**config.mk**
```make
export PLATFORM = ihp-sg13g2
export DESIGN_NAME = fifo_rr_arbiter
export DESIGN_NICKNAME = d
export VERILOG_FILES = /design/src/rtl/fifo_rr_arbiter.sv
export SDC_FILE = /design/constraint.sdc
export NUM_CORES = 1
export LEC_CHECK = 0
export BUFFER_PORTS_ARGS = -buffer_cell sg13g2_buf_4
export CORE_MARGIN = 24
export CORE_UTILIZATION = 45
export CTS_CLUSTER_DIAMETER = 150
export CTS_CLUSTER_SIZE = 8
export DETAILED_ROUTE_END_ITERATION = 7
export PLACE_DENSITY = 0.86
export SLEW_MARGIN = 30
export SYNTH_ARGS = -nofsm -noshare
export SYNTH_HDL_FRONTEND = slang
export SYNTH_SLANG_ARGS = --single-unit
```
**constraint.sdc**
```tcl
create_clock -name clk -period 1.1 [get_ports clk]
set_input_delay 0.165 -clock clk [delete_from_list [all_inputs] [get_ports clk]]
set_output_delay 0.165 -clock clk [all_outputs]
set_load 0.05 [all_outputs]
```
**src/rtl/fifo_rr_arbiter.sv**
```systemverilog
// fifo_rr_arbiter: round-robin read scheduler draining four lane FIFOs into
// one downstream FIFO. Pops are registered, and each granted lane index rides a
// two-stage pipeline. The lane word is captured into data_out when the index
// reaches the end of stage 2.
// Overflow (stage-2 word meeting down_full) is sticky until reset.
module fifo_rr_arbiter #(
    parameter int data_width = 10
) (
    input  logic                    clk,
    input  logic                    reset,
    input  logic                    enable,
    input  logic [3:0]              fifo_empty,
    input  logic [3:0]              fifo_almost_empty,
    input  logic [4*data_width-1:0] fifo_data_in,
    input  logic                    down_almost_full,
    input  logic                    down_full,
    output logic [3:0]              fifo_pop,
    output logic                    push_out,
    output logic [data_width-1:0]   data_out,
    output logic [1:0]              state,
    output logic                    error
);

    typedef enum logic [1:0] {
        IDLE   = 2'd0,
        ACTIVE = 2'd1,
        STALL  = 2'd2,
        ERROR  = 2'd3
    } state_t;

    state_t                cur_state;
    state_t                next_state;
    logic [1:0]            last_grant;
    logic [1:0]            holdoff [4];
    logic                  s1_valid;
    logic                  s2_valid;
    logic [1:0]            s1_lane;
    logic [1:0]            s2_lane;
    logic [3:0]            eligible;
    logic                  overflow;
    logic                  grant_valid;
    logic [1:0]            grant_lane;
    logic [1:0]            cand;
    logic [3:0]            pop_next;
    logic                  push_next;
    logic [data_width-1:0] lane_word [4];

    for (genvar g = 0; g < 4; g++) begin : g_lane
        assign lane_word[g] = fifo_data_in[g*data_width +: data_width];
    end

    assign state = cur_state;

    // Lane eligibility; an overflow this edge also blocks a new pop
    always_comb begin
        overflow = s2_valid && down_full;
        eligible = '0;
        for (int unsigned i = 0; i < 4; i++) begin
            eligible[i[1:0]] = enable && !fifo_empty[i[1:0]] && (holdoff[i[1:0]] == 2'd0)
                               && !down_almost_full && (cur_state != ERROR) && !overflow;
        end
    end

    // Round-robin search starting just after last_grant; 2-bit add wraps mod 4
    always_comb begin
        grant_valid = 1'b0;
        grant_lane  = '0;
        cand        = '0;
        for (int unsigned k = 1; k <= 4; k++) begin
            cand = last_grant + k[1:0];
            if (!grant_valid && eligible[cand]) begin
                grant_valid = 1'b1;
                grant_lane  = cand;
            end
        end
    end

    // FSM state register
    always_ff @(posedge clk) begin
        if (!reset) cur_state <= IDLE;
        else        cur_state <= next_state;
    end

    // FSM next-state: ERROR is absorbing, STALL follows almost-full, else by grant
    always_comb begin
        next_state = cur_state;
        if (cur_state == ERROR || overflow) next_state = ERROR;
        else if (down_almost_full)          next_state = STALL;
        else if (grant_valid)               next_state = ACTIVE;
        else                                next_state = IDLE;
    end

    // FSM outputs: next pop vector and push decision, registered below
    always_comb begin
        pop_next = '0;
        if (grant_valid) pop_next[grant_lane] = 1'b1;
        push_next = s2_valid && !overflow && (cur_state != ERROR);
    end

    // Registered outputs, pipeline, pointer and hold-off counters
    always_ff @(posedge clk) begin
        if (!reset) begin
            fifo_pop   <= '0;
            push_out   <= 1'b0;
            data_out   <= '0;
            error      <= 1'b0;
            last_grant <= 2'd3;
            s1_valid   <= 1'b0;
            s2_valid   <= 1'b0;
            s1_lane    <= '0;
            s2_lane    <= '0;
            for (int unsigned i = 0; i < 4; i++) holdoff[i[1:0]] <= '0;
        end else begin
            fifo_pop <= pop_next;
            push_out <= push_next;
            if (push_next)   data_out   <= lane_word[s2_lane];
            if (overflow)    error      <= 1'b1;
            if (grant_valid) last_grant <= grant_lane;
            s1_valid <= grant_valid;
            s1_lane  <= grant_lane;
            s2_valid <= s1_valid;
            s2_lane  <= s1_lane;
            for (int unsigned i = 0; i < 4; i++) begin
                if (grant_valid && grant_lane == i[1:0] && fifo_almost_empty[i[1:0]])
                    holdoff[i[1:0]] <= 2'd2;
                else if (holdoff[i[1:0]] != 2'd0)
                    holdoff[i[1:0]] <= holdoff[i[1:0]] - 2'd1;
            end
        end
    end

endmodule

```
Word-level counts from Yosys, hierarchy flattened:

Memories as Yosys holds them, arrays and structs flattened.
Index checks and enable logic that the tools add are counted.

* add/subtract/negate cells: 7
* magnitude comparators: 7
* eq/ne operators: 5
* muxes and demuxes: 61
* bitwise gates (word level): 9
* reductions and logical operators: 55

Operators with widths (count)
* 1-bit two-way mux: 39
* 1-bit logical AND: 35
* 2-bit two-way mux: 14
* 10-bit binary-select mux with 2-bit select: 1
* 10-bit two-way mux: 2
* 2-bit by 3-bit < comparator with 1-bit output, second input constant: 5
* 2-bit zero test: 5
* 1-bit zero test: 9
* 1-bit binary-select mux with 2-bit select: 4
* 1-bit OR: 8
* 2-bit nonzero test: 4
* 2-bit by 1-bit subtractor with 2-bit output, second input constant: 4
* 2-bit equality test, second input constant: 3
* 2-bit adder, second input constant: 2
* 3-bit greater-or-equal comparator, second input constant: 1
* 2-bit inverter with 3-bit output: 1
* 2-bit by 1-bit adder with 2-bit output, second input constant: 1
* 1-bit demux with 2-bit select: 1
* 2-bit by 1-bit equality test with 1-bit output, second input constant: 1
* 2-bit by 1-bit greater-or-equal comparator with 1-bit output, second input constant: 1
* 2-bit inequality test, second input constant: 1
* 2-bit AND reduction: 1
* 1-bit logical OR: 1

* register bits after elaboration: 26
* RAM bits: 8
* bits of input ports: 53
* output and inout port bits: 18
* word-level logic and storage cells: 155
* memories: 1

Memories
* holdoff: depth 4, width 2, read ports 4, clocked after Yosys merged registers in 0, write ports 4, RTL line 34 `logic [1:0] holdoff [4];`

Longest topological paths before layout:

Gate-level depths: netlist of run 1.

* depth in word-level cells: 26
* depth in mapped cells: 6
* mapped depth without buffers: 6

Worst setup path before layout of run 1:

No wires, ideal clock.

* path type: reg2reg
* start: register cur_state[1] (netlist: state[1])
* end: memory holdoff[0][1]
* arrival time: 1.098 ns
* setup slack: -0.116 ns
* stages on the path, launching flop included: 7
* buffers on the path: 0
* period minus slack after synthesis: 1.216 ns
* path through: dfrbpq_1 a221oi_1 nand2_2 a21oi_1 a22oi_1 nor2b_2 a21o_1

RTL lines
* start: declaration: RTL line 31 `state_t cur_state;`
* start signal: assignment: RTL line 81 `else cur_state <= next_state;`
* end: declaration: RTL line 34

==> qor.csv, run 1 <==
stage,metric,value,unit
clocking,cts_root_buf,buf_4,
synth,yosysUniqueCellTypes,32,
placement,io_buffers,70,
floorplan,n_tap_cell,0,
run,maxCapViolations,0,
drt,via_count,1723,
clocking,clock-sinks,34,
power_and_ir_drop,p_comb_share,13.3,%
timing,fin_setup_tns,-431,ps
placement,hpwlAfterDp,6550,um
power_and_ir_drop,intPower,0.00222,W
placement,dp_cells,308,
setup_path,worst_path_max_delay_cell,dfrbpq_1,
layout,layout_commonest_cell,buf_4,
hold_path,worst_hold_path_type,input pin to register,
placement,place_congestion,0.501,
synth,syn_inst,167,
setup_path,path_cells,buf_2 > nor3_2 > a21oi_2 > o21ai_1 > a22oi_1 > nor2b_2 > a21o_1,
setup_path,critPathMaxFanout,4,
setup_path,required,1210,ps
timing,setup_violations,9,
clocking,clkLatencyLatePin,220,ps
layout,fin_nets,379,
setup_path,endpoint_kind,register,
timing,finalCriticalPeriod,1200,ps
status,failed_checks,negative setup slack,
clocking,cts_buffers,9,
timing,max_freq,836,MHz
grt,grt_overflow,0,
drt,drt-pass1-iter-count,4,
floorplan,die_h,132,um
drt,wl_metal3,2670,um
layout,antenna_cells,0,
clocking,htreeDepth,3,
timing,rsz0062_at_grt,yes,
setup_path,cpPeakStageDelay,190,ps
setup_path,r2r_cells,7,
timing,worst_slew_pin_slew,197,ps
power_and_ir_drop,swShare,17.3,%
timing,skew,10.0,ps
timing,setup_ws,-95.7,ps
power_and_ir_drop,p_total,0.00268,W
clocking,path_clk_slew,50,ps
drt,initialDrtViolationCount,167,
timing,period_share,109,%
power_and_ir_drop,switching_power,0.000462,W
grt,grt_pass1_vias,1702,
clocking,clockBufferDepth,2,
floorplan,rows,21,
hold_path,whs_path_depth,3,
hold_path,whs_endpoint,holdoff[3][1],
power_and_ir_drop,pwr-share-clk,22.8,%
drt,wl_metal2,5080,um
grt,grt_max_degree,9,
power_and_ir_drop,sequentialPowerShare,63.9,%
setup_path,critPathKind,register to register,
setup_path,reg2reg_from,holdoff[1][0],
floorplan,dieArea,17500,um^2
power_and_ir_drop,max-vdd-ir-drop,0.00883,V
synth,ys_seq_area_share,52.1,%
power_and_ir_drop,leakage,142,nW
layout,layout-drive-gt1-share,37.3,%
floorplan,io-pin-count,71,
timing,slew_viol_final,0,
hold_path,hold_start,fifo_almost_empty[3],
setup_path,r2r_slack,-100,ps
drt,drtAntennaViolNets,0,
layout,syn2layout_area_growth,58.8,%
drt,vias_per_cell,5.22,
synth,synth_seq_cells,34,
drt,wl_metal4,183,um
layout,final_core_util,76.1,%
clocking,cts_tree,done,
timing,drv_fanout,0,
timing,finalHoldViolCount,0,
drt,drc,0,
layout,final_cell_mix,"buf_4 (81), buf_1 (35), tiehi (34)",
drt,avgRoutedWirePerCell,24.0,um
synth,ys.warnings.count,1,
drt,routed_wirelength,7930,um
grt,grt_use_total,6.31,%
power_and_ir_drop,power.density,528,nW/um^2
grt,grt_antenna_before_repair,0,
clocking,postCtsHoldBufs,0,
layout,instances_no_fill,330,
floorplan,die_w,132,um
grt,grt_pass1_wl,11900,um
status,status,finished with violations,
placement,pre_cts_ws,-78.2,ps
timing,relSlewSlack,92.1,%
synth,syn-mean-instance-area,19.1,um^2
floorplan,start_util,47.9,%
setup_path,rr_endpoint,holdoff[0][1],
setup_path,critical_path.startpoint_type,register,
synth,synth_area,3200,um^2
floorplan,coreArea,6670,um^2
setup_path,worstPathArrival,1300,ps
==> cell type report <==
| class | count | area (um^2) |
|---|---|---|
| multi-input cells | 117 | 1480 |
| clock inverters | 6 | 32.7 |
| tie cells | 34 | 247 |
| repair buffers | 122 | 1460 |
| fillers | 279 | 1590 |
| clock buffers | 9 | 131 |
| flip-flops and latches | 34 | 1670 |
| inverters | 8 | 43.5 |
==> cells in the mapped netlist (all sizes together) <==
cell    number  area share (%)
a21o         2            0.80
a21oi       23             6.5
a221oi       3             1.4
a22oi        3             1.0
and2        10             2.9
and3         1            0.40
buf          7             1.9
dfrbpq      34              52
inv          8             1.4
mux4        10              12
nand2       17             4.0
nand2b      11             3.1
nand3        4             1.1
nand4        1            0.34
nor2         9             2.2
nor2b        2            0.68
nor3         9             3.0
nor4         3             1.7
o21ai        3            0.85
or2          1            0.34
or3          4             1.7
or4          1            0.45
tiehi        1            0.23
==> worst max path at each step <==
stage / start / to / cells past startpoint
finish: holdoff[1][0] / holdoff[0][1] / 7
global route: holdoff[1][0] / holdoff[0][1] / 7
floorplan: state[0] / holdoff[0][1] / 6
detailed placement: holdoff[1][0] / holdoff[0][1] / 8
global placement: fifo_empty[1] / holdoff[0][1] / 7
CTS: holdoff[1][0] / holdoff[0][1] / 7
==> logic make-up after synthesis <==
| logic type | share of synthesized area [%] |
|---|---|
| compound gates | 10.6 |
| buf+inv | 3.24 |
| flops | 52.1 |
| mux | 11.9 |
| other cells | 0.227 |
| simple gates | 21.9 |
==> layer usage <==
layer / vias up / track usage (%) / share of wire, %
Metal1: 921 / - / -
Metal2: 762 / 18.7 / 64
Metal3: 40 / 7.84 / 34
Metal4: 0 / 0 / 2.3
Metal5: - / 0 / 0
==> state kept, by name, summed over array words and instances (netlist names) <==
register	flops
fifo_pop	4
push_out	1
s2_lane	2
holdoff	8
state	2
s2_valid	1
s1_lane	2
data_out	10
last_grant	2
error	1
s1_valid	1
==> metrics by stage <==
step	area, um^2	hold slack [ps]
after floorplan	3440	249
after global placement	4760	251
after detailed placement	4760	253
after CTS	4970	114
after global routing	5070	105
final	5070	112
==> timing repair <==
item,4_1_cts,5_1_grt
setup buffers,3,4
endpoints found under the hold margin,0,0
pin swaps,9,22
gates resized for setup,5,18
setup endpoints to repair,8,20
==> power by group through the flow <==
| stage | sequential [W] | clock [W] | combinational [W] |
|---|---|---|---|
| 4_1_cts | 0.00171 | 0.000622 | 0.000335 |
| 3_5_place_dp | 0.00173 | 0 | 0.000329 |
| 5_1_grt | 0.00171 | 0.000676 | 0.000383 |
| 6_report | 0.00171 | 0.000611 | 0.000356 |
| 2_1_floorplan | 0.00175 | 0 | 0.000131 |
| 3_3_place_gp | 0.00173 | 0 | 0.000321 |
==> critical path: cells and delay by family, from the launching register on <==
family	cells	cell delay, ps
compound gates	4	500
buf+inv	1	80
flops	1	190
simple gates	2	300
Note: power is estimated with default switching activity, not from simulation.
==> run 2: changes to the inputs <==
Settings changed: CORE_UTILIZATION 45 to 50, PLACE_DENSITY 0.86 to 0.9, REMOVE_ABC_BUFFERS from default to 1.
Clock period 1.1 ns to 1.12 ns, I/O delays scaled along.
==> run 2 against run 1 <==
The flow still finishes with violations (negative setup slack). Via count fell by 2.9%. Clock skew fell by 3.7 ps. Global-route usage rose by 0.41 points. First-iteration DRC count fell by 23%. Wire length rose by 1.5%. Hold slack got worse by 2.2 ps. Die area fell by 6.4%. Core utilization rose by 6.4 points.
==> qor.csv, run 2 (synthesis results as in run 1) <==
stage,metric,value,unit
status,status,finished with violations,
status,failed_checks,negative setup slack,
clocking,clock-sinks,34,
drt,via_count,1673,
power_and_ir_drop,swShare,17.3,%
timing,relSlewSlack,92.3,%
layout,final_core_util,82.5,%
layout,fin_nets,371,
clocking,clockBufferDepth,2,
power_and_ir_drop,sequentialPowerShare,64.2,%
layout,syn2layout_area_growth,55.5,%
setup_path,cp_top_family,compound AO/OA/AOI/OAI gates,
timing,finalHoldViolCount,0,
timing,setup_violations,9,
placement,pre_cts_ws,-64.6,ps
grt,grt_use_total,6.71,%
drt,drt-pass1-iter-count,4,
floorplan,dieArea,16400,um^2
drt,vias_per_cell,5.20,
drt,wl_metal4,317,um
layout,layout_commonest_cell,buf_4,
placement,postPlaceCellArea,4700,um^2
setup_path,endpoint_kind,register,
setup_path,critical_path.startpoint_type,register,
clocking,cts_tree,done,
clocking,cts_root_buf,buf_4,
drt,wl_metal3,3450,um
clocking,clkLatencyLatePin,220,ps
drt,drc,0,
floorplan,start_util,53.0,%
clocking,path_clk_slew,40,ps
power_and_ir_drop,pwr-share-clk,23.1,%
power_and_ir_drop,intPower,0.00216,W
layout,antenna_cells,0,
clocking,postCtsHoldBufs,0,
setup_path,cpPeakStageDelay,210,ps
setup_path,required,1230,ps
power_and_ir_drop,switching_power,0.000453,W
placement,hpwlAfterDp,6660,um
hold_path,worst_hold_path_type,input pin to register,
placement,place_congestion,0.565,
timing,finalCriticalPeriod,1180,ps
clocking,htreeDepth,3,
floorplan,die_h,128,um
grt,grt_max_degree,9,
timing,period_share,105,%
floorplan,die_w,128,um
timing,drv_fanout,0,
clocking,cts_buffers,9,
timing,skew,6.28,ps
layout,top_register,data_out,
timing,slew_viol_final,0,
layout,largest_reg_flops,10,
grt,grt_antenna_before_repair,0,
drt,routed_wirelength,8050,um
run,maxCapViolations,0,
timing,max_freq,847,MHz
setup_path,critPathKind,register to register,
layout,fin_area,4970,um^2
layout,final_cell_mix,"buf_4 (80), tiehi (34), buf_1 (34)",
setup_path,cp_num_buf_inv,1,
setup_path,path_cells,buf_8 > nor3_2 > a21oi_1 > o21ai_1 > a22oi_1 > nor2b_2 > a21o_1,
layout,layout-drive-gt1-share,35.1,%
grt,grt_pass1_vias,1670,
timing,setup_ws,-60.9,ps
floorplan,coreArea,6020,um^2
drt,initialDrtViolationCount,129,
floorplan,io-pin-count,71,
grt,grt_overflow,0,
placement,io_buffers,70,
setup_path,worstPathArrival,1290,ps
grt,grt_pass1_wl,11700,um
timing,worst_slew_pin_slew,192,ps
power_and_ir_drop,max-vdd-ir-drop,0.00360,V
power_and_ir_drop,leakage,108,nW
power_and_ir_drop,power.density,527,nW/um^2
timing,rsz0062_at_grt,yes,
drt,avgRoutedWirePerCell,25.0,um
drt,drtAntennaViolNets,0,
drt,wl_metal2,4290,um
setup_path,critPathMaxFanout,4,
setup_path,worst_path_max_delay_cell,dfrbpq_2,
floorplan,rows,20,
layout,fill_cells,226,
floorplan,n_tap_cell,0,
power_and_ir_drop,p_comb_share,12.7,%
## run 2: final timing paths
kind / from / endpoint / slack [ps] / cells after the start
max: holdoff[1][0] / holdoff[0][1] / -60 / 7
min: reset / holdoff[1][1] / 110 / 2
max reg2reg: holdoff[1][0] / holdoff[0][1] / -60 / 7
min reg2reg: s1_lane[1] / s2_lane[1] / 260 / 1
## run 2: metrics by stage
| stage | power (W) | TNS [ps] | hold slack [ps] | cells |
|---|---|---|---|---|
| after floorplan | 0.00184 | -195 | 232 | 193 |
| after global placement | 0.00200 | -49.3 | 252 | 303 |
| after detailed placement | 0.00201 | -265 | 253 | 303 |
| after CTS | 0.00262 | 0 | 92.5 | 322 |
| after global routing | 0.00270 | -845 | 95.4 | 322 |
| final | 0.00262 | -270 | 110 | 322 |
## run 2: layout make-up
cell class | instances | area [um^2] | area share [%]
multi-input combinational | 117 | 1470 | 29.6
sequential | 34 | 1670 | 33.6
timing repair buffer | 114 | 1370 | 27.6
inverter | 8 | 43.5 | 0.877
tie | 34 | 247 | 4.97
clock inverter | 6 | 32.7 | 0.657
clock buffer | 9 | 131 | 2.63
## run 2: metal layers
| metal | vias up | share of wire [%] | global-route usage (%) |
|---|---|---|---|
| Metal3 | 56 | 43 | 9.75 |
| Metal1 | 906 | - | - |
| Metal5 | - | 0 | 0 |
| Metal4 | 0 | 3.9 | 0 |
| Metal2 | 711 | 53 | 18.1 |
## run 2: power groups by stage
stage,registers [W],clock network [W],logic (W)
2_1_floorplan,0.00172,0,0.000119
3_3_place_gp,0.00170,0,0.000305
3_5_place_dp,0.00170,0,0.000314
4_1_cts,0.00168,0.000617,0.000322
5_1_grt,0.00168,0.000660,0.000360
6_report,0.00168,0.000604,0.000333
## run 2: what timing repair did
item | CTS | global route
pin swaps | 9 | 11
setup buffers | 4 | 0
gates resized for setup | 7 | 12
endpoints found under the setup margin | 8 | 17
==> run 3: changes to the inputs <==
Clock period 1.12 ns to 1.48 ns, I/O delays scaled along.
==> run 3 against run 2 <==
Largest power group unchanged. The flow now finishes without violations. Combinational power down 34%. Register-to-register slack better by 280 ps. Count of clock-buffer cells in the layout unchanged. Global-route usage is 0.28 points lower. Final area decreased by 6.8%. Core utilization decreased by 5.6 points. Clock power shrank 25%.
==> qor.csv, run 3 (synthesis results as in run 1) <==
stage,metric,value,unit
drt,avgRoutedWirePerCell,25.5,um
layout,final_cell_mix,"buf_4 (79), dfrbpq_1 (34), tiehi (34)",
layout,fin_nets,337,
floorplan,coreArea,6020,um^2
drt,wl_metal4,93,um
status,status,"finished, final reports clean",
drt,initialDrtViolationCount,66,
setup_path,path_cells,nor3_2 > a221oi_1 > nor4_2 > and2_2 > nand2_1 > o21ai_1,
floorplan,n_tap_cell,0,
clocking,htreeDepth,3,
placement,io_buffers,70,
clocking,cts_root_buf,buf_4,
setup_path,worst_path_max_delay_cell,dfrbpq_1,
setup_path,worstPathArrival,1340,ps
drt,drt-pass1-iter-count,4,
timing,hold_slack,165,ps
clocking,clock-sinks,34,
drt,wl_metal2,3930,um
layout,syn2layout_area_growth,44.9,%
drt,vias_per_cell,5.27,
floorplan,start_util,53.0,%
clocking,path_clk_slew,40,ps
setup_path,critical_path.startpoint_type,register,
timing,slew_viol_final,0,
setup_path,required,1560,ps
power_and_ir_drop,p_total,0.00195,W
clocking,clkLatencyLatePin,220,ps
setup_path,endpoint_kind,register,
grt,grt_antenna_before_repair,0,
timing,setup_violations,0,
run,maxCapViolations,0,
setup_path,critPathKind,register to register,
drt,via_count,1517,
layout,layout-drive-gt1-share,31.6,%
timing,finalCriticalPeriod,1260,ps
setup_path,cp_num_buf_inv,0,
floorplan,rows,20,
setup_path,cp_top_family,simple AND/OR/NAND/NOR gates,
layout,multiInputGateArea,1420,um^2
drt,wl_metal3,3330,um
placement,postPlaceCellArea,4470,um^2
timing,rsz0062_at_grt,no,
layout,fin_area,4630,um^2
drt,drtAntennaViolNets,0,
layout,layout_commonest_cell,buf_4,
timing,max_freq,793,MHz
placement,place_congestion,0.565,
floorplan,io-pin-count,71,
power_and_ir_drop,leakage,124,nW
floorplan,die_h,128,um
clocking,postCtsHoldBufs,0,
layout,largest_reg_flops,10,
power_and_ir_drop,power.density,421,nW/um^2
timing,drv_fanout,0,
clocking,clockBufferDepth,2,
clocking,cts_tree,done,
timing,worst_slew_pin_slew,280,ps
clocking,cts_resized,0,
floorplan,dieArea,16400,um^2
floorplan,die_w,128,um
timing,finalHoldViolCount,0,
layout,top_register,data_out,
grt,grt_overflow,0,
placement,hpwlAfterDp,6330,um
drt,routed_wirelength,7350,um
layout,sequential_cell_area,1670,um^2
timing,period_share,85.2,%
grt,grt_pass1_vias,1626,
timing,fin_setup_tns,0,ps
layout,fill_cells,253,
power_and_ir_drop,max-vdd-ir-drop,0.00666,V
grt,grt_use_total,6.44,%
drt,drc,0,
clocking,cts_setup_buffers,0,
grt,grt_pass1_wl,11300,um
layout,antenna_cells,0,
timing,skew,5.53,ps
setup_path,cpPeakStageDelay,220,ps
hold_path,worst_hold_path_type,input pin to register,
setup_path,critPathMaxFanout,7,
timing,relSlewSlack,88.8,%
grt,grt_max_degree,9,
clocking,cts_buffers,9,
## run 3: cell count changes in the layout (fill, tap and decap cells not counted), moves of 2 or more
cell	change
nor2_1	+2
a21oi_2	-3
buf_1	-25
dfrbpq_1	+3
nand2_2	-2
a21oi_1	+3
nand2_1	+2
buf_2	-7
nor2_2	-2
dfrbpq_2	-3
## run 3: final timing paths
check	slack, ps	cells after the start	from	to
hold / removal	160	2	reset	last_grant[1]
setup / recovery	220	6	holdoff[3][1]	holdoff[3][1]
hold reg to reg	270	1	s1_valid	s2_valid
setup reg to reg	220	6	holdoff[3][1]	holdoff[3][1]
## run 3: cell type report
| cell class | instances | area share, % |
|---|---|---|
| sequential | 34 | 36.0 |
| multi-input combinational | 117 | 30.7 |
| timing repair buffer | 80 | 23.6 |
| tie | 34 | 5.33 |
| clock buffer | 9 | 2.82 |
| inverter | 8 | 0.941 |
| clock inverter | 6 | 0.706 |
## run 3: worst reg2reg max path, stage delays in order, from the launching register on
cell      delay (ps)
dfrbpq_1         220
nor3_2           210
a221oi_1         180
nor4_2           210
and2_2           170
nand2_1           60
o21ai_1           90
## run 3: metrics by stage
step / utilization, % / setup WS (ps) / std cells
after floorplan: - / 264 / 193
after global placement: 74.1 / 257 / 273
after detailed placement: 74.1 / 200 / 273
after CTS: 76.8 / 229 / 288
after global routing: 76.8 / 92.7 / 288
final: 76.8 / 219 / 288
## run 3: report_power, final
part / internal [W] / switching (W) / total (W)
combinational: 0.000124 / 0.0000964 / 0.000220
sequential: 0.00126 / 0.0000113 / 0.00127
clock: 0.000235 / 0.000219 / 0.000454
total: 0.00162 / 0.000326 / 0.00195
## run 3: layer usage
layer	global-route usage, %	vias to the layer above	share of wire, %
Metal1	-	842	-
Metal2	16.4	652	53
Metal3	10.1	23	45
Metal4	0	0	1.3
Metal5	0	-	0
